[src/rtl/accel_pkg.sv]
// ADXL345 polling sequencer: shared states, register map and init table.
package accel_pkg;

    typedef enum logic [2:0] {
        INIT_REQ  = 3'd0,
        INIT_WAIT = 3'd1,
        IDLE      = 3'd2,
        RD_REQ    = 3'd3,
        RD_WAIT   = 3'd4,
        PUBLISH   = 3'd5,
        BACKOFF   = 3'd6
    } seq_state_e;

    localparam logic [7:0] REG_DATA_FORMAT = 8'h31;
    localparam logic [7:0] REG_POWER_CTL   = 8'h2D;
    localparam logic [7:0] REG_DATAX0      = 8'h32;

    localparam int NUM_DATA_BYTES = 6;
    localparam int INIT_LEN       = 2;

    typedef struct packed {
        logic [7:0] addr;
        logic [7:0] data;
    } init_entry_t;

    // Entry 0 (low half) goes out first: full-res +/-16g, then measure mode.
    localparam init_entry_t [INIT_LEN-1:0] INIT_TABLE = {
        {REG_POWER_CTL,   8'h08},
        {REG_DATA_FORMAT, 8'h0B}
    };

    // Register address of data byte idx (DATAX0 .. DATAZ1).
    function automatic logic [7:0] data_reg(input logic [2:0] idx);
        return REG_DATAX0 + {5'd0, idx};
    endfunction

endpackage

[src/rtl/sample_tick_gen.sv]
// Free-running frame-rate divider: one-cycle tick every PERIOD cycles.
module sample_tick_gen #(
    parameter int PERIOD = 500000
) (
    input  logic clk,
    input  logic rst,
    output logic tick
);
    localparam int W = (PERIOD > 1) ? $clog2(PERIOD) : 1;
    localparam logic [W-1:0] LAST = W'(PERIOD - 1);

    logic [W-1:0] cnt_q, cnt_d;

    // Wrap at PERIOD-1 so the first tick lands PERIOD cycles after reset release.
    always_comb begin
        cnt_d = (cnt_q == LAST) ? '0 : cnt_q + 1'b1;
    end

    // Divider state.
    always_ff @(posedge clk or posedge rst) begin
        if (rst) cnt_q <= '0;
        else     cnt_q <= cnt_d;
    end

    assign tick = (cnt_q == LAST);

endmodule

[src/rtl/accel_poll_sequencer.sv]
// Drives the single-byte I2C master: configures the ADXL345, then reads
// DATAX0..DATAZ1 once per frame tick and publishes signed X/Y/Z samples.
module accel_poll_sequencer
    import accel_pkg::*;
#(
    parameter int         SYS_CLK_SPEED  = 50000000,
    parameter int         SAMPLE_RATE_HZ = 100,
    parameter int         TIMEOUT_CYCLES = 100000,
    parameter int         BACKOFF_CYCLES = 1000000,
    parameter logic [6:0] DEV_ADDR       = 7'h1D
) (
    input  logic        clk,
    input  logic        rst,
    input  logic        enable,
    input  logic        i2c_ready,
    input  logic        i2c_done,
    input  logic [7:0]  i2c_rdata,
    output logic        i2c_start,
    output logic [6:0]  i2c_dev_addr,
    output logic [7:0]  i2c_reg_addr,
    output logic        i2c_rw,
    output logic [7:0]  i2c_wdata,
    output logic [15:0] accel_x,
    output logic [15:0] accel_y,
    output logic [15:0] accel_z,
    output logic        sample_valid,
    output logic        init_done,
    output logic        overrun,
    output logic        timeout_err
);
    localparam int PERIOD  = SYS_CLK_SPEED / SAMPLE_RATE_HZ;
    localparam int CNT_MAX = (TIMEOUT_CYCLES > BACKOFF_CYCLES) ? TIMEOUT_CYCLES : BACKOFF_CYCLES;
    localparam int CW      = $clog2(CNT_MAX + 1);
    localparam int IW      = (INIT_LEN > 1) ? $clog2(INIT_LEN) : 1;

    // The timeout decision is taken one cycle early so that the registered
    // timeout_err pulse is visible exactly TIMEOUT_CYCLES-1 cycles after start.
    localparam logic [CW-1:0] TMO_LAST  = CW'(TIMEOUT_CYCLES - 2);
    localparam logic [CW-1:0] BKO_LAST  = CW'(BACKOFF_CYCLES - 1);
    localparam logic [2:0]    INIT_LAST = 3'(INIT_LEN - 1);
    localparam logic [2:0]    DATA_LAST = 3'(NUM_DATA_BYTES - 1);

    seq_state_e  state_q;
    logic [2:0]  idx_q;
    logic [CW-1:0] cnt_q;
    logic        start_q;
    logic [7:0]  reg_addr_q;
    logic        rw_q;
    logic [7:0]  wdata_q;
    logic [15:0] x_q, y_q, z_q;
    logic        sample_valid_q;
    logic        init_done_q;
    logic        overrun_q;
    logic        timeout_err_q;
    // Bytes 0..4 only; the last byte is taken straight from i2c_rdata at publish.
    logic [NUM_DATA_BYTES-2:0][7:0] byte_q;

    logic tick;

    sample_tick_gen #(.PERIOD(PERIOD)) u_tick (
        .clk  (clk),
        .rst  (rst),
        .tick (tick)
    );

    // Sequencer FSM with registered request and status outputs.
    always_ff @(posedge clk or posedge rst) begin
        if (rst) begin
            state_q        <= INIT_REQ;
            idx_q          <= '0;
            cnt_q          <= '0;
            start_q        <= 1'b0;
            reg_addr_q     <= '0;
            rw_q           <= 1'b0;
            wdata_q        <= '0;
            x_q            <= '0;
            y_q            <= '0;
            z_q            <= '0;
            byte_q         <= '0;
            sample_valid_q <= 1'b0;
            init_done_q    <= 1'b0;
            overrun_q      <= 1'b0;
            timeout_err_q  <= 1'b0;
        end else begin
            start_q        <= 1'b0;
            sample_valid_q <= 1'b0;
            overrun_q      <= 1'b0;
            timeout_err_q  <= 1'b0;

            // Ticks are never queued: one landing mid-frame is only reported.
            if (tick && init_done_q && (state_q != IDLE)) overrun_q <= 1'b1;

            case (state_q)
                INIT_REQ: begin
                    if (enable && i2c_ready) begin
                        start_q    <= 1'b1;
                        reg_addr_q <= INIT_TABLE[idx_q[IW-1:0]].addr;
                        wdata_q    <= INIT_TABLE[idx_q[IW-1:0]].data;
                        rw_q       <= 1'b0;
                        cnt_q      <= '0;
                        state_q    <= INIT_WAIT;
                    end
                end

                INIT_WAIT: begin
                    if (i2c_done) begin
                        if (idx_q == INIT_LAST) begin
                            init_done_q <= 1'b1;
                            idx_q       <= '0;
                            state_q     <= IDLE;
                        end else begin
                            idx_q   <= idx_q + 3'd1;
                            state_q <= INIT_REQ;
                        end
                    end else if (cnt_q == TMO_LAST) begin
                        timeout_err_q <= 1'b1;
                        init_done_q   <= 1'b0;
                        idx_q         <= '0;
                        cnt_q         <= '0;
                        state_q       <= BACKOFF;
                    end else begin
                        cnt_q <= cnt_q + 1'b1;
                    end
                end

                IDLE: begin
                    if (tick) state_q <= RD_REQ;
                end

                RD_REQ: begin
                    if (enable && i2c_ready) begin
                        start_q    <= 1'b1;
                        reg_addr_q <= data_reg(idx_q);
                        wdata_q    <= '0;
                        rw_q       <= 1'b1;
                        cnt_q      <= '0;
                        state_q    <= RD_WAIT;
                    end
                end

                RD_WAIT: begin
                    if (i2c_done) begin
                        if (idx_q == DATA_LAST) begin
                            x_q            <= {byte_q[1], byte_q[0]};
                            y_q            <= {byte_q[3], byte_q[2]};
                            z_q            <= {i2c_rdata, byte_q[4]};
                            sample_valid_q <= 1'b1;
                            idx_q          <= '0;
                            state_q        <= PUBLISH;
                        end else begin
                            byte_q[idx_q] <= i2c_rdata;
                            idx_q         <= idx_q + 3'd1;
                            state_q       <= RD_REQ;
                        end
                    end else if (cnt_q == TMO_LAST) begin
                        timeout_err_q <= 1'b1;
                        init_done_q   <= 1'b0;
                        idx_q         <= '0;
                        cnt_q         <= '0;
                        state_q       <= BACKOFF;
                    end else begin
                        cnt_q <= cnt_q + 1'b1;
                    end
                end

                PUBLISH: begin
                    state_q <= IDLE;
                end

                BACKOFF: begin
                    if (cnt_q == BKO_LAST) begin
                        cnt_q   <= '0;
                        idx_q   <= '0;
                        state_q <= INIT_REQ;
                    end else begin
                        cnt_q <= cnt_q + 1'b1;
                    end
                end

                default: begin
                    idx_q   <= '0;
                    cnt_q   <= '0;
                    state_q <= INIT_REQ;
                end
            endcase
        end
    end

    assign i2c_start    = start_q;
    assign i2c_dev_addr = DEV_ADDR;
    assign i2c_reg_addr = reg_addr_q;
    assign i2c_rw       = rw_q;
    assign i2c_wdata    = wdata_q;
    assign accel_x      = x_q;
    assign accel_y      = y_q;
    assign accel_z      = z_q;
    assign sample_valid = sample_valid_q;
    assign init_done    = init_done_q;
    assign overrun      = overrun_q;
    assign timeout_err  = timeout_err_q;

endmodule
[config.mk]
export PLATFORM = asap7
export DESIGN_NAME = accel_poll_sequencer
export DESIGN_NICKNAME = d
export VERILOG_FILES = /design/src/rtl/accel_pkg.sv /design/src/rtl/sample_tick_gen.sv /design/src/rtl/accel_poll_sequencer.sv
export SDC_FILE = /design/constraint.sdc
export NUM_CORES = 1
export LEC_CHECK = 0
export BUFFER_PORTS_ARGS = -buffer_cell BUFx2_ASAP7_75t_R
export CORE_ASPECT_RATIO = 0.5
export CORE_UTILIZATION = 49
export CORNER = TC
export DETAILED_ROUTE_END_ITERATION = 10
export PLACE_DENSITY = 0.7
export REMOVE_ABC_BUFFERS = 1
export SYNTH_ARGS = -nofsm -noshare
export SYNTH_HDL_FRONTEND = slang
export SYNTH_HIERARCHICAL = 1
export SYNTH_MINIMUM_KEEP_SIZE = 0
export SYNTH_SLANG_ARGS = --single-unit
[constraint.sdc]
# times in ps, capacitances in fF
create_clock -name clk -period 480 [get_ports clk]
set_clock_uncertainty 10 [all_clocks]
set_input_delay 72 -clock clk [delete_from_list [all_inputs] [get_ports clk]]
set_output_delay 72 -clock clk [all_outputs]
set_load 10 [all_outputs]
# Word level (Yosys, flattened, before mapping)
# Cells that the tools add are included.
# word_totals
register_bits	155
input_bits	13
output_inout_bits	77
elab_cells	118
# classes
n_addsub	4
n_lt_le_gt_ge	3
n_eq_ne	20
n_mux	50
n_bitwise	3
n_reduce_logical	18
# op_table
op	count
$mux 20	4
$pmux 20 s4	1
$bwmux 40	1
$mux 8	5
$mux 3	13
$pmux 8 s2	2
$demux 8 s3	1
$pmux 3 s7	1
$add 20x1->20 const B	1
$eq 20x17->1 const B	1
$eq 20x20->1 const B	1
$add 19x1->19 const B	1
$eq 19x19->1 const B	1
$mux 19	1
$mux 16	1
$mux 1	15
$reduce_and 3->1	5
$mux 13	1
$eq 3x3->1 const B	4
$ne 2x2->1 const B	6
$pmux 3 s4	1
$add 6x3->7 const A	1
$eq 3x1->1 const B	2
$eq 3x2->1 const B	2
17 further kinds	26

# Logic depth before layout (Yosys ltp)
# Gate-level depths: netlist (run 1).
# logic_depth
word_depth	5
mapped_depth	9
mapped_depth_nobuf	9

# Hierarchy
# The synthesis (run 1) kept the hierarchy.
# modules_own_cells
module	instances	cells_each	area_each_um2	seq_area_each_um2
accel_poll_sequencer	1	599	89.434	48.522
sample_tick_gen	1	85	14.026	7.203

# Worst setup path after synthesis (run 1)
# Ideal clock, no wire load.
# synth_timing
path_type	reg-to-reg
start	register cnt_q[0] (netlist name)
end	register cnt_q[17] (netlist name)
setup_ps	18.5
t_arrival_ps	335.0
required_ps	451.5
setup_slack_ps	116.4
stages_incl_launch_ff	7
path_buffers	0
synth_period_minus_slack_ps	363.6
path_cell_list	DFFASRHQNx1 OR4x1 OR4x1 OR3x1 OR4x1 XOR2x2 AND2x4

# Final worst setup path (run 1)
# layout_timing
start	register state_q[1]
end	register byte_q[27] (netlist name)
# layout_via
elab_chain_cells	2
# layout_rtl
item	line_no	text
from (decl)	accel_poll_sequencer.sv:43	seq_state_e state_q;
from (signal assigned)	accel_poll_sequencer.sv:69	state_q <= INIT_REQ;
from (signal assigned)	accel_poll_sequencer.sv:101	state_q <= INIT_WAIT;
from (signal assigned)	accel_poll_sequencer.sv:110	state_q <= IDLE;
$eq 3x3->1	accel_poll_sequencer.sv:93	case (state_q)
$reduce_and 3->1 (no line)	--	
to (signal, indexed assignment)	accel_poll_sequencer.sv:151	byte_q[idx_q] <= i2c_rdata;
to (decl)	accel_poll_sequencer.sv:56	logic [NUM_DATA_BYTES-2:0][7:0] byte_q;
# Every way passes these cells.
# A chain may end at the register's enable or synchronous reset.

==> results of run 1 <==
## worst paths after layout
kind | cells past startpoint | to
worst max-delay path | 6 | byte_q[27]
max in group asynchronous | 3 | byte_q[17]
min in group clk | 2 | byte_q[34]
worst min register to register | 1 | i2c_rw
worst max register to register | 6 | byte_q[27]
worst min-delay path | 2 | cnt_q[4]
## flip-flops by register name, indices dropped and copies added (netlist names), 2 cells and up
register,flops
idx_q,3
byte_q,40
state_q,3
accel_z,16
accel_y,16
accel_x,16
cnt_q,20
i2c_reg_addr,6
u_tick/cnt_q,19
i2c_wdata,2
## layout make-up
class / count / area [um^2]
clock buffer: 24 / 4.58
clock inverter: 6 / 0.510
fill: 1050 / 84.9
inverter: 88 / 3.88
multi-input combinational: 398 / 40.2
sequential: 147 / 55.7
tap: 74 / 2.16
tie: 161 / 7.04
timing repair buffer: 80 / 5.96
## routing by layer
metal / wire length (um) / part of all wire (%) / track usage [%] / vias to the layer above
M5: 75 / 4.1 / 2.82 / 0
M6: 0 / 0 / 0 / 0
M2: 725 / 39 / 19.5 / 3777
M7: 0 / 0 / 0 / -
M1: - / - / - / 2483
M4: 141 / 7.7 / 2.34 / 82
M3: 901 / 49 / 16.4 / 375
## logic make-up after synthesis
family | after synthesis
XOR/XNOR | 18
flip-flops | 147
other | 3
buffers and inverters | 136
AND/OR/NAND/NOR | 234
AO/OA/AOI/OAI | 146
## worst max-delay path, cell delays in order, from the launching register on
cell	delay, ps
DFFASRHQNx1	105
NAND2x1	31
OR3x1	66
OR2x2	42
OR3x1	77
NAND2x1	30
OA21x2	26
## placed cells by master (no fill, tap or decap), drive strengths merged, types with 5 or more instances in the layout
cell	netlist	layout
OR3	42	42
AO21	10	10
BUF	48	104
TIEHI	2	151
AND2	16	16
NOR2	7	7
OR2	8	8
OAI21	20	20
TIELO	1	10
DFFASRHQN	147	147
INV	88	94
AOI21	6	6
OA21	94	94
AND3	26	26
XOR2	12	12
OR4	19	19
OA211	6	6
XNOR2	6	6
NAND2	102	102
AND4	5	5
## stage by stage
| stage | TNS (ps) | instance area, um^2 | setup slack (ps) | hold slack, ps |
|---|---|---|---|---|
| finish | 0 | 120 | 61.8 | 6.72 |
| global route | 0 | 120 | 54.0 | 5.04 |
| CTS | 0 | 120 | 69.6 | 7.83 |
| detailed placement | 0 | 115 | 71.8 | 48.2 |
| global placement | 0 | 115 | 83.2 | 46.5 |
| floorplan | -5714 | 107 | -117 | 45.0 |
## power by group through the flow
| stage | logic [mW] | registers (mW) | clock network (mW) |
|---|---|---|---|
| 3_5_place_dp | 0.562 | 0.511 | 0 |
| 4_1_cts | 0.565 | 0.504 | 0.343 |
| 5_1_grt | 0.585 | 0.509 | 0.357 |
| 2_1_floorplan | 0.472 | 0.505 | 0 |
| 3_3_place_gp | 0.558 | 0.510 | 0 |
| 6_report | 0.563 | 0.504 | 0.340 |
==> tab_implementation.tex, run 1 <==
\begin{tabular}{lr}
\hline
Metric & Value \\
\hline
\multicolumn{2}{l}{\textbf{Run status}} \\
Status & finished, final reports clean \\
\multicolumn{2}{l}{\textbf{Critical path}} \\
Highest net fanout along the worst path & 16 \\
Beginning of the worst register-to-register path & state\_q[1] \\
Critical path startpoint category & flop \\
WP data required & 535 ps \\
Register-to-register path setup slack & 62 ps \\
Crit path DAT & 473 ps \\
Class of the most critical setup path & reg -> reg \\
Type of element capturing the critical path & flop \\
Timing startpoint of the critical path & state\_q[1] \\
\multicolumn{2}{l}{\textbf{Clocking}} \\
Number of gates resized after cts & 0 \\
Number of buffers inserted during clock tree synthesis & 17 \\
Total of hold buffers inserted after clock tree synthesis & 0 \\
Max H-tree Level & 4 \\
CTS max path bufs & 2 \\
Clock network latency to the later pin of the worst-skew pair & 85 ps \\
Number of buffers added for setup after CTS & 0 \\
Clk sink count & 147 \\
CTS root buf & BUFx4 \\
Clock-pin slew reported for the worst setup and hold paths after clock tree synthesis & 15 ps \\
CTS tree & done \\
\multicolumn{2}{l}{\textbf{Global route}} \\
Largest net degree at the start of global routing & 57 \\
Global-route wire length before repair & 3000 um \\
Via count of the first global-routing pass & 6,116 \\
Final global-route overflow total & 0 \\
Global-route usage over all layers & 8.32\% \\
\multicolumn{2}{l}{\textbf{Floorplanning}} \\
DIE WIDTH & 22.5 um \\
DIE AREA & 277 um\^{}2 \\
Boundary pin count & 90 \\
Core area & 205 um\^{}2 \\
Number of core rows & 37 \\
Initial Utilization & 50.5\% \\
DIE HEIGHT & 12.3 um \\
\multicolumn{2}{l}{\textbf{Route}} \\
Routed wire length & 1840 um \\
Final routed DRC violation total & 0 \\
Post-detailed-route via-to-cell ratio & 6.87 \\
WL per Instance & 1.88 um \\
Via count & 6,717 \\
Starting DRT DRC Count & 172 \\
DRT antenna net count & 0 \\
Router iterations before antenna repair & 4 \\
\multicolumn{2}{l}{\textbf{Timing}} \\
Setup violations, final & 0 \\
Rel. slew slack & 49.5\% \\
Timing-limited maximum frequency & 2390 MHz \\
Setup repair after global routing missed its margin & no \\
Time the final worst path needs with I/O delays and setup & 418 ps \\
Max-slew violation count & 0 \\
Final worst path period share & 87.1\% \\
Final count of hold timing violations & 0 \\
Worst-Margin Slew & 162 ps \\
\multicolumn{2}{l}{\textbf{Pwr}} \\
Part of the total power dissipated in sequential elements & 35.8\% \\
IR Drop Worst-Case VDD & 0.00436 V \\
Share of power burned in combinational logic & 40.0\% \\
Psw & 572 uW \\
Pwr Total & 1.41 mW \\
Switch share & 40.7\% \\
Int Pwr & 835 uW \\
Power per standard cell area & 11,700 nW/um\^{}2 \\
Proportion of power drawn by the clock network & 24.2\% \\
Static Leak & 87.5 nW \\
\multicolumn{2}{l}{\textbf{Cells and area}} \\
Fraction of layout cells with a size suffix above 1 & 29.3\% \\
Final antenna diode count & 0 \\
Final cell count without fillers & 978 \\
Net count reported at finish & 906 \\
Layout area overhead & 16.1\% \\
Post-layout utilization of the core & 58.6\% \\
\multicolumn{2}{l}{\textbf{Yosys}} \\
Cell area after technology mapping & 103 um\^{}2 \\
Synth warn & 33 \\
Gate count of the mapped netlist & 684 \\
Library cell occupying the most area in the post-synthesis netlist & DFFASRHQNx1 \\
Post-Syn Area per Cell & 0.151 um\^{}2 \\
Dominant cells by area after synthesis & DFFASRHQNx1, OA21x2, NAND2x1 \\
Yosys cell types & 33 \\
Xor and xnor area share after synthesis & 2.79\% \\
Area fraction in compound gates after synthesis & 15.4\% \\
Share of synthesized registers carrying an async set or reset & 100\% \\
Proportion of netlist area held by the largest area contributor & 53.9\% \\
Flops \& latches, synth & 147 \\
Seq/Total Area, Yosys & 53.9\% \\
Fraction of the mapped netlist area in adder cells & 0\% \\
Largest family of logic cells by synthesized area & simple AND/OR/NAND/NOR gates \\
Leading cell type by number of instances after synthesis & DFFASRHQNx1 \\
Area fraction in and, or, nand and nor cells after synthesis & 20.6\% \\
Top FF cell, synth & DFFASRHQNx1 \\
Commonest cells in the netlist & DFFASRHQNx1, NAND2x1, OA21x2 \\
\multicolumn{2}{l}{\textbf{Placement}} \\
Number of port buffers & 75 \\
Weighted congestion reported at the end of routability-driven placement & 0.526 \\
Placed cells & 948 \\
Hpwl dp & 1260 um \\
\multicolumn{2}{l}{\textbf{Run}} \\
Max Cap Viol & 0 \\
\multicolumn{2}{l}{\textbf{Min path}} \\
Class of the tightest hold or removal check & in -> async \\
\hline
\end{tabular}
(Power assumes the default switching activity.)
==> run 2, diff against run 1 <==
--- a/config.mk
+++ b/config.mk
@@ -14,6 +14,4 @@
 export REMOVE_ABC_BUFFERS = 1
 export SYNTH_ARGS = -nofsm -noshare
 export SYNTH_HDL_FRONTEND = slang
-export SYNTH_HIERARCHICAL = 1
-export SYNTH_MINIMUM_KEEP_SIZE = 0
 export SYNTH_SLANG_ARGS = --single-unit
==> run 2 against run 1 <==
Via count shrank 4.2%. Count of clock-buffer cells in the layout shrank 1. Critical path type unchanged. Die area shrank 1.9%. Flip-flop and latch count is the same. Power shrank 22%. Maximum frequency grew 4.9%. Sequential power shrank 20%.
==> tab_implementation.tex, run 2 <==
\begin{tabular}{lr}
\hline
Metric & Value \\
\hline
\multicolumn{2}{l}{\textbf{Clocking}} \\
Number of gates resized after cts & 0 \\
CTS max path bufs & 2 \\
CTS tree & done \\
Clk sink count & 147 \\
Number of buffers inserted during clock tree synthesis & 17 \\
Number of buffers added for setup after CTS & 0 \\
Max H-tree Level & 4 \\
CTS root buf & BUFx4 \\
Total of hold buffers inserted after clock tree synthesis & 0 \\
Clock network latency to the later pin of the worst-skew pair & 86 ps \\
Clock-pin slew reported for the worst setup and hold paths after clock tree synthesis & 17 ps \\
\multicolumn{2}{l}{\textbf{Placement}} \\
Placed cells & 928 \\
Weighted congestion reported at the end of routability-driven placement & 0.524 \\
Number of port buffers & 75 \\
Dpl ws & 88.8 ps \\
Hpwl dp & 1190 um \\
\multicolumn{2}{l}{\textbf{Pwr}} \\
IR Drop Worst-Case VDD & 0.00269 V \\
Psw & 418 uW \\
Part of the total power dissipated in sequential elements & 36.6\% \\
Int Pwr & 678 uW \\
Power per standard cell area & 9260 nW/um\^{}2 \\
Share of power burned in combinational logic & 32.1\% \\
Proportion of power drawn by the clock network & 31.3\% \\
Switch share & 38.1\% \\
Static Leak & 90.3 nW \\
\multicolumn{2}{l}{\textbf{Critical path}} \\
Type of element capturing the critical path & flop \\
Highest net fanout along the worst path & 7 \\
Reg-to-reg endpoint & u\_tick.cnt\_q[17] \\
Count of cells along the worst register-to-register path & 6 \\
Delay of the slowest cell on the worst path & 77 ps \\
Most frequent cell on the critical path & OR5x1 \\
Class of the most critical setup path & reg -> reg \\
Crit path DAT & 454 ps \\
Crit path cell chain & OR5x1, OR5x1, OR5x1, OR2x2, XOR2x2, AND2x2 \\
Register-to-register path setup slack & 81 ps \\
WP data required & 535 ps \\
Slowest library cell on the worst path & DFFASRHQNx1 \\
Critical path startpoint category & flop \\
Beginning of the worst register-to-register path & u\_tick.cnt\_q[0] \\
\multicolumn{2}{l}{\textbf{Global route}} \\
Global-route wire length before repair & 2830 um \\
Largest net degree at the start of global routing & 74 \\
Global-route usage over all layers & 8.04\% \\
Final global-route overflow total & 0 \\
Via count of the first global-routing pass & 6,006 \\
\multicolumn{2}{l}{\textbf{Cells and area}} \\
Flip-flop count of the largest register, all copies and words added & 40 \\
Number of inserted filler cells in the final layout & 1,062 \\
Biggest register & byte\_q \\
Most frequent standard cell in the layout excluding fill and tap cells & TIEHIx1 \\
Post-layout utilization of the core & 58.4\% \\
FF/Latch Area & 55.7 um\^{}2 \\
Most frequent cells in the layout & TIEHIx1, DFFASRHQNx1, NAND2x1 \\
Multi-input combinational cell area & 38.4 um\^{}2 \\
Net count reported at finish & 886 \\
Final antenna diode count & 0 \\
Layout area overhead & 16.8\% \\
Final cell count without fillers & 960 \\
Fraction of layout cells with a size suffix above 1 & 29.5\% \\
Largest regs & byte\_q x40, cnt\_q x20, u\_tick.cnt\_q x19 \\
\multicolumn{2}{l}{\textbf{Route}} \\
Post-detailed-route via-to-cell ratio & 6.70 \\
Starting DRT DRC Count & 221 \\
WL per Instance & 1.79 um \\
Final routed DRC violation total & 0 \\
Router iterations before antenna repair & 4 \\
DRT antenna net count & 0 \\
Routed wire length & 1710 um \\
Via count & 6,434 \\
\multicolumn{2}{l}{\textbf{Yosys}} \\
Flops \& latches, synth & 147 \\
Leading cell type by number of instances after synthesis & DFFASRHQNx1 \\
Synth warn & 1 \\
Dominant cells by area after synthesis & DFFASRHQNx1, OA21x2, NAND2x1 \\
Proportion of netlist area held by the largest area contributor & 55.0\% \\
Cell area after technology mapping & 101 um\^{}2 \\
Share of synthesized registers carrying an async set or reset & 100\% \\
Gate count of the mapped netlist & 662 \\
Seq/Total Area, Yosys & 55.0\% \\
Commonest cells in the netlist & DFFASRHQNx1, NAND2x1, OA21x2 \\
Post-Syn Area per Cell & 0.153 um\^{}2 \\
Top FF cell, synth & DFFASRHQNx1 \\
Yosys cell types & 31 \\
Library cell occupying the most area in the post-synthesis netlist & DFFASRHQNx1 \\
\multicolumn{2}{l}{\textbf{Timing}} \\
Final worst setup slack & 81.3 ps \\
Setup repair after global routing missed its margin & no \\
Final worst path period share & 83.1\% \\
Worst-Margin Slew & 176 ps \\
Final count of hold timing violations & 0 \\
Worst slack on hold paths & 7.12 ps \\
Setup violations, final & 0 \\
Time the final worst path needs with I/O delays and setup & 399 ps \\
Rel. slew slack & 45.1\% \\
Timing-limited maximum frequency & 2510 MHz \\
Sum of negative setup slack & 0 ps \\
Max-slew violation count & 0 \\
\multicolumn{2}{l}{\textbf{Run status}} \\
Status & finished, final reports clean \\
\multicolumn{2}{l}{\textbf{Min path}} \\
Beginning of the worst hold path & i2c\_rdata[6] \\
Min-Delay Endpoint & byte\_q[6] \\
Number of cells on the worst hold path & 2 \\
Class of the tightest hold or removal check & in -> reg \\
\multicolumn{2}{l}{\textbf{Floorplanning}} \\
DIE WIDTH & 22.3 um \\
Boundary pin count & 90 \\
DIE AREA & 272 um\^{}2 \\
Initial Utilization & 50.0\% \\
Core area & 202 um\^{}2 \\
DIE HEIGHT & 12.2 um \\
Number of core rows & 37 \\
\multicolumn{2}{l}{\textbf{Run}} \\
Max Cap Viol & 0 \\
\hline
\end{tabular}
-- run 2: cell types whose count changed in the layout (fill, tap and decap cells not counted), moves of 3 or more --
cell / delta
AO31x2: -3
INVx1: -4
OR3x1: -12
AND5x1: -4
OR2x2: +4
AND3x2: -3
BUFx3: -3
AOI21x1: -4
AO21x1: +5
OR4x2: -3
OR5x1: +5
OAI21x1: -4
-- run 2: area by class of cell --
class / count / share of cell area [%]
Clock buffer: 23 / 3.72
Clock inverter: 9 / 0.691
Inverter: 84 / 3.14
Multi-Input combinational cell: 383 / 32.5
Sequential cell: 147 / 47.1
Tap cell: 74 / 1.83
Tie cell: 161 / 5.96
Timing Repair Buffer: 79 / 5.07
-- run 2: kinds of logic after synthesis --
family / Yosys count / synth area share [%]
AND/OR/NAND/NOR: 218 / 19.4
flip-flops: 147 / 55.0
AO/OA/AOI/OAI: 145 / 15.4
buffers and inverters: 130 / 6.96
XOR/XNOR: 19 / 3.01
other: 2 / 0.0864
adder cells (fa/ha/maj): 1 / 0.130
-- run 2: worst max path at each step --
stage / from / end / slack (ps) / depth (start not counted)
after floorplan: state_q[0] / accel_x[0] / -101 / 4
after global placement: u_tick.cnt_q[0] / u_tick.cnt_q[17] / 95 / 6
after detailed placement: u_tick.cnt_q[0] / u_tick.cnt_q[17] / 89 / 6
after CTS: u_tick.cnt_q[0] / u_tick.cnt_q[17] / 84 / 6
after global routing: u_tick.cnt_q[0] / u_tick.cnt_q[17] / 73 / 6
final: u_tick.cnt_q[0] / u_tick.cnt_q[17] / 81 / 6
-- run 2: routing by layer --
metal  GRT usage [%]  routed length [um]  vias up
M5              2.92                  68        2
M2              18.0                 660     3615
M6                 0                   0        0
M3              16.0                 849      326
M7                 0                   0        -
M4              2.73                 136       81
M1                 -                   -     2410
-- run 2: stage by stage --
| stage | power, mW | instance area [um^2] |
|---|---|---|
| after floorplan | 0.703 | 105 |
| after global placement | 0.756 | 113 |
| after detailed placement | 0.759 | 113 |
| after CTS | 1.10 | 118 |
| after global routing | 1.13 | 118 |
| final | 1.10 | 118 |
-- run 2: power groups by stage --
| stage | combinational (mW) | clock [mW] | sequential, mW |
|---|---|---|---|
| after detailed placement | 0.352 | 0 | 0.407 |
| after global routing | 0.367 | 0.361 | 0.405 |
| after CTS | 0.353 | 0.347 | 0.401 |
| after floorplan | 0.301 | 0 | 0.402 |
| final | 0.352 | 0.343 | 0.401 |
| after global placement | 0.349 | 0 | 0.407 |
-- run 2: critical path: cells and delay by family (launching register included) --
family	cells	cell delay (ps)
flip-flops	1	77
AND/OR/NAND/NOR	5	254
XOR/XNOR	1	35
==> run 3, diff against run 2 <==
--- a/config.mk
+++ b/config.mk
@@ -10,7 +10,7 @@
 export CORE_UTILIZATION = 49
 export CORNER = TC
 export DETAILED_ROUTE_END_ITERATION = 10
-export PLACE_DENSITY = 0.7
+export PLACE_DENSITY = 0.73
 export REMOVE_ABC_BUFFERS = 1
 export SYNTH_ARGS = -nofsm -noshare
 export SYNTH_HDL_FRONTEND = slang
==> constraint.sdc (replaced) <==
# times in ps, capacitances in fF
create_clock -name clk -period 330 [get_ports clk]
set_clock_uncertainty 10 [all_clocks]
set_input_delay 49.5 -clock clk [delete_from_list [all_inputs] [get_ports clk]]
set_output_delay 49.5 -clock clk [all_outputs]
set_load 10 [all_outputs]
==> run 3 against run 2 <==
Critical path depth stayed put. Final area up 7.1%. Setup slack worse by 82 ps. Cell count is 8.4% higher. The run now ends with setup timing unresolved. Largest power group is now combinational cells. First-iteration DRC count fell by 51%. Via count is 7.3% higher. Sequential power grew 41%.
==> tab_implementation.tex, run 3 (synthesized netlist as in run 2, its figures left out) <==
\begin{tabular}{lr}
\hline
Metric & Value \\
\hline
\multicolumn{2}{l}{\textbf{Run status}} \\
Status & finished with violations \\
Violated checks & setup timing \\
\multicolumn{2}{l}{\textbf{Cells and area}} \\
Layout area overhead & 25.0\% \\
Biggest register & byte\_q \\
Fraction of layout cells with a size suffix above 1 & 35.8\% \\
Multi-input combinational cell area & 38.5 um\^{}2 \\
Largest regs & byte\_q x40, cnt\_q x20, u\_tick.cnt\_q x19 \\
Number of inserted filler cells in the final layout & 999 \\
Post-layout utilization of the core & 62.6\% \\
Most frequent standard cell in the layout excluding fill and tap cells & TIEHIx1 \\
Final antenna diode count & 0 \\
Flip-flop count of the largest register, all copies and words added & 40 \\
Most frequent cells in the layout & TIEHIx1, DFFASRHQNx1, NAND2x1 \\
Area of all placed cells without fillers & 127 um\^{}2 \\
Net count reported at finish & 967 \\
FF/Latch Area & 55.7 um\^{}2 \\
Final cell count without fillers & 1,041 \\
\multicolumn{2}{l}{\textbf{Clocking}} \\
Clock network latency to the later pin of the worst-skew pair & 84 ps \\
Clock-pin slew reported for the worst setup and hold paths after clock tree synthesis & 17 ps \\
CTS max path bufs & 2 \\
Max H-tree Level & 4 \\
Clk sink count & 147 \\
CTS root buf & BUFx4 \\
CTS tree & done \\
Number of buffers inserted during clock tree synthesis & 17 \\
\multicolumn{2}{l}{\textbf{Pwr}} \\
Static Leak & 105 nW \\
Power per standard cell area & 13,200 nW/um\^{}2 \\
IR Drop Worst-Case VDD & 0.00418 V \\
\multicolumn{2}{l}{\textbf{Critical path}} \\
Class of the most critical setup path & reg -> reg \\
Delay of the slowest cell on the worst path & 60 ps \\
Critical path startpoint category & flop \\
Type of element capturing the critical path & flop \\
Crit path DAT & 386 ps \\
Timing startpoint of the critical path & cnt\_q[4] \\
Buffer and inverter count on the worst path & 0 \\
Crit path cell chain & OR5x1, OR4x1, OR5x1, OR3x1, XOR2x2, AND2x2 \\
Slowest library cell on the worst path & DFFASRHQNx1 \\
Family with the most delay on the worst path & simple AND/OR/NAND/NOR gates \\
WP data required & 384 ps \\
Highest net fanout along the worst path & 3 \\
Most frequent cell on the critical path & OR5x1 \\
Beginning of the worst register-to-register path & cnt\_q[4] \\
\multicolumn{2}{l}{\textbf{Route}} \\
Final routed DRC violation total & 0 \\
Routed wire length & 1850 um \\
DRT antenna net count & 0 \\
Starting DRT DRC Count & 108 \\
WL per Instance & 1.78 um \\
Router iterations before antenna repair & 6 \\
Post-detailed-route via-to-cell ratio & 6.63 \\
Via count & 6,902 \\
\multicolumn{2}{l}{\textbf{Timing}} \\
Worst-Margin Slew & 169 ps \\
Worst slack on hold paths & 4.92 ps \\
Final count of hold timing violations & 0 \\
Setup repair after global routing missed its margin & yes \\
Rel. slew slack & 47.3\% \\
Final worst setup slack & -1.08 ps \\
Timing-limited maximum frequency & 3020 MHz \\
Time the final worst path needs with I/O delays and setup & 331 ps \\
Final worst path period share & 100\% \\
Max-slew violation count & 0 \\
Setup violations, final & 1 \\
\multicolumn{2}{l}{\textbf{Min path}} \\
Beginning of the worst hold path & i2c\_rdata[2] \\
Class of the tightest hold or removal check & in -> reg \\
\multicolumn{2}{l}{\textbf{Floorplanning}} \\
DIE WIDTH & 22.3 um \\
DIE HEIGHT & 12.2 um \\
Initial Utilization & 50.0\% \\
Boundary pin count & 90 \\
DIE AREA & 272 um\^{}2 \\
Number of core rows & 37 \\
Core area & 202 um\^{}2 \\
\multicolumn{2}{l}{\textbf{Global route}} \\
Final global-route overflow total & 0 \\
Via count of the first global-routing pass & 6,400 \\
Largest net degree at the start of global routing & 58 \\
Global-route usage over all layers & 8.42\% \\
Global-route wire length before repair & 3000 um \\
\multicolumn{2}{l}{\textbf{Run}} \\
Max Cap Viol & 0 \\
\multicolumn{2}{l}{\textbf{Placement}} \\
Placement Cell Area & 118 um\^{}2 \\
Placed cells & 985 \\
Weighted congestion reported at the end of routability-driven placement & 0.559 \\
Number of port buffers & 75 \\
Hpwl dp & 1310 um \\
\hline
\end{tabular}
==> run 3: cell count changes in the layout (fill, tap and decap cells not counted), moves of 3 or more <==
cell,before,now
BUFx2,76,88
BUFx6f,3,6
CKINVDCx5p33,0,4
BUFx3,1,63
INVx4,5,2
==> run 3: path summary, 6_finish.rpt <==
kind | endpoint | slack, ps | cells after the start
max in group asynchronous | byte_q[8] | 178 | 5
setup reg to reg | cnt_q[17] | -1 | 6
min in group asynchronous | accel_z[13] | 7 | 4
setup / recovery | cnt_q[17] | -1 | 6
hold reg to reg | overrun | 46 | 1
hold / removal | byte_q[18] | 5 | 3
==> run 3: layout make-up <==
class                   count  share of cell area, %
clock inverters            11                   1.50
multi-input cells         383                   30.5
repair buffers            160                   10.6
clock buffers              21                   3.26
flip-flops and latches    147                   44.0
well taps                  74                   1.70
tie cells                 161                   5.56
inverters                  84                   2.95
==> run 3: timing repair <==
item                       CTS  global route
hold buffers                10             3
setup buffers                5             7
hold endpoints to repair    93            11
pin swaps                   11            12
setup endpoints to repair   10            78
gates resized for setup      0             7
==> run 3: worst register-to-register path, stage by stage (launching register included) <==
cell and delay (ps):
DFFASRHQNx1 60, OR5x1 54, OR4x1 42, OR5x1 47, OR3x1 41, XOR2x2 37
AND2x2 19
==> run 3: layer usage <==
layer | vias to the layer above | wire (um) | track usage, %
M6 | 0 | 0 | 0
M2 | 3820 | 657 | 18.5
M5 | 0 | 75 | 2.62
M4 | 90 | 167 | 2.59
M1 | 2572 | - | -
M7 | - | 0 | 0
M3 | 420 | 952 | 17.6
==> run 3: report_power, final <==
part	switching, mW	total (mW)	internal (mW)
Combinational	0.357	0.611	0.253
Clock	0.224	0.500	0.276
Sequential	0.0605	0.565	0.505
==> run 3: metrics by stage <==
step	setup slack, ps	total power [mW]	setup TNS (ps)
finish	-1.08	1.68	-1.08
global route	-9.18	1.73	-19.6
CTS	-4.25	1.65	-4.64
detailed placement	-12.7	1.15	-17.7
global placement	-8.44	1.14	-8.44
floorplan	-251	1.02	-31536
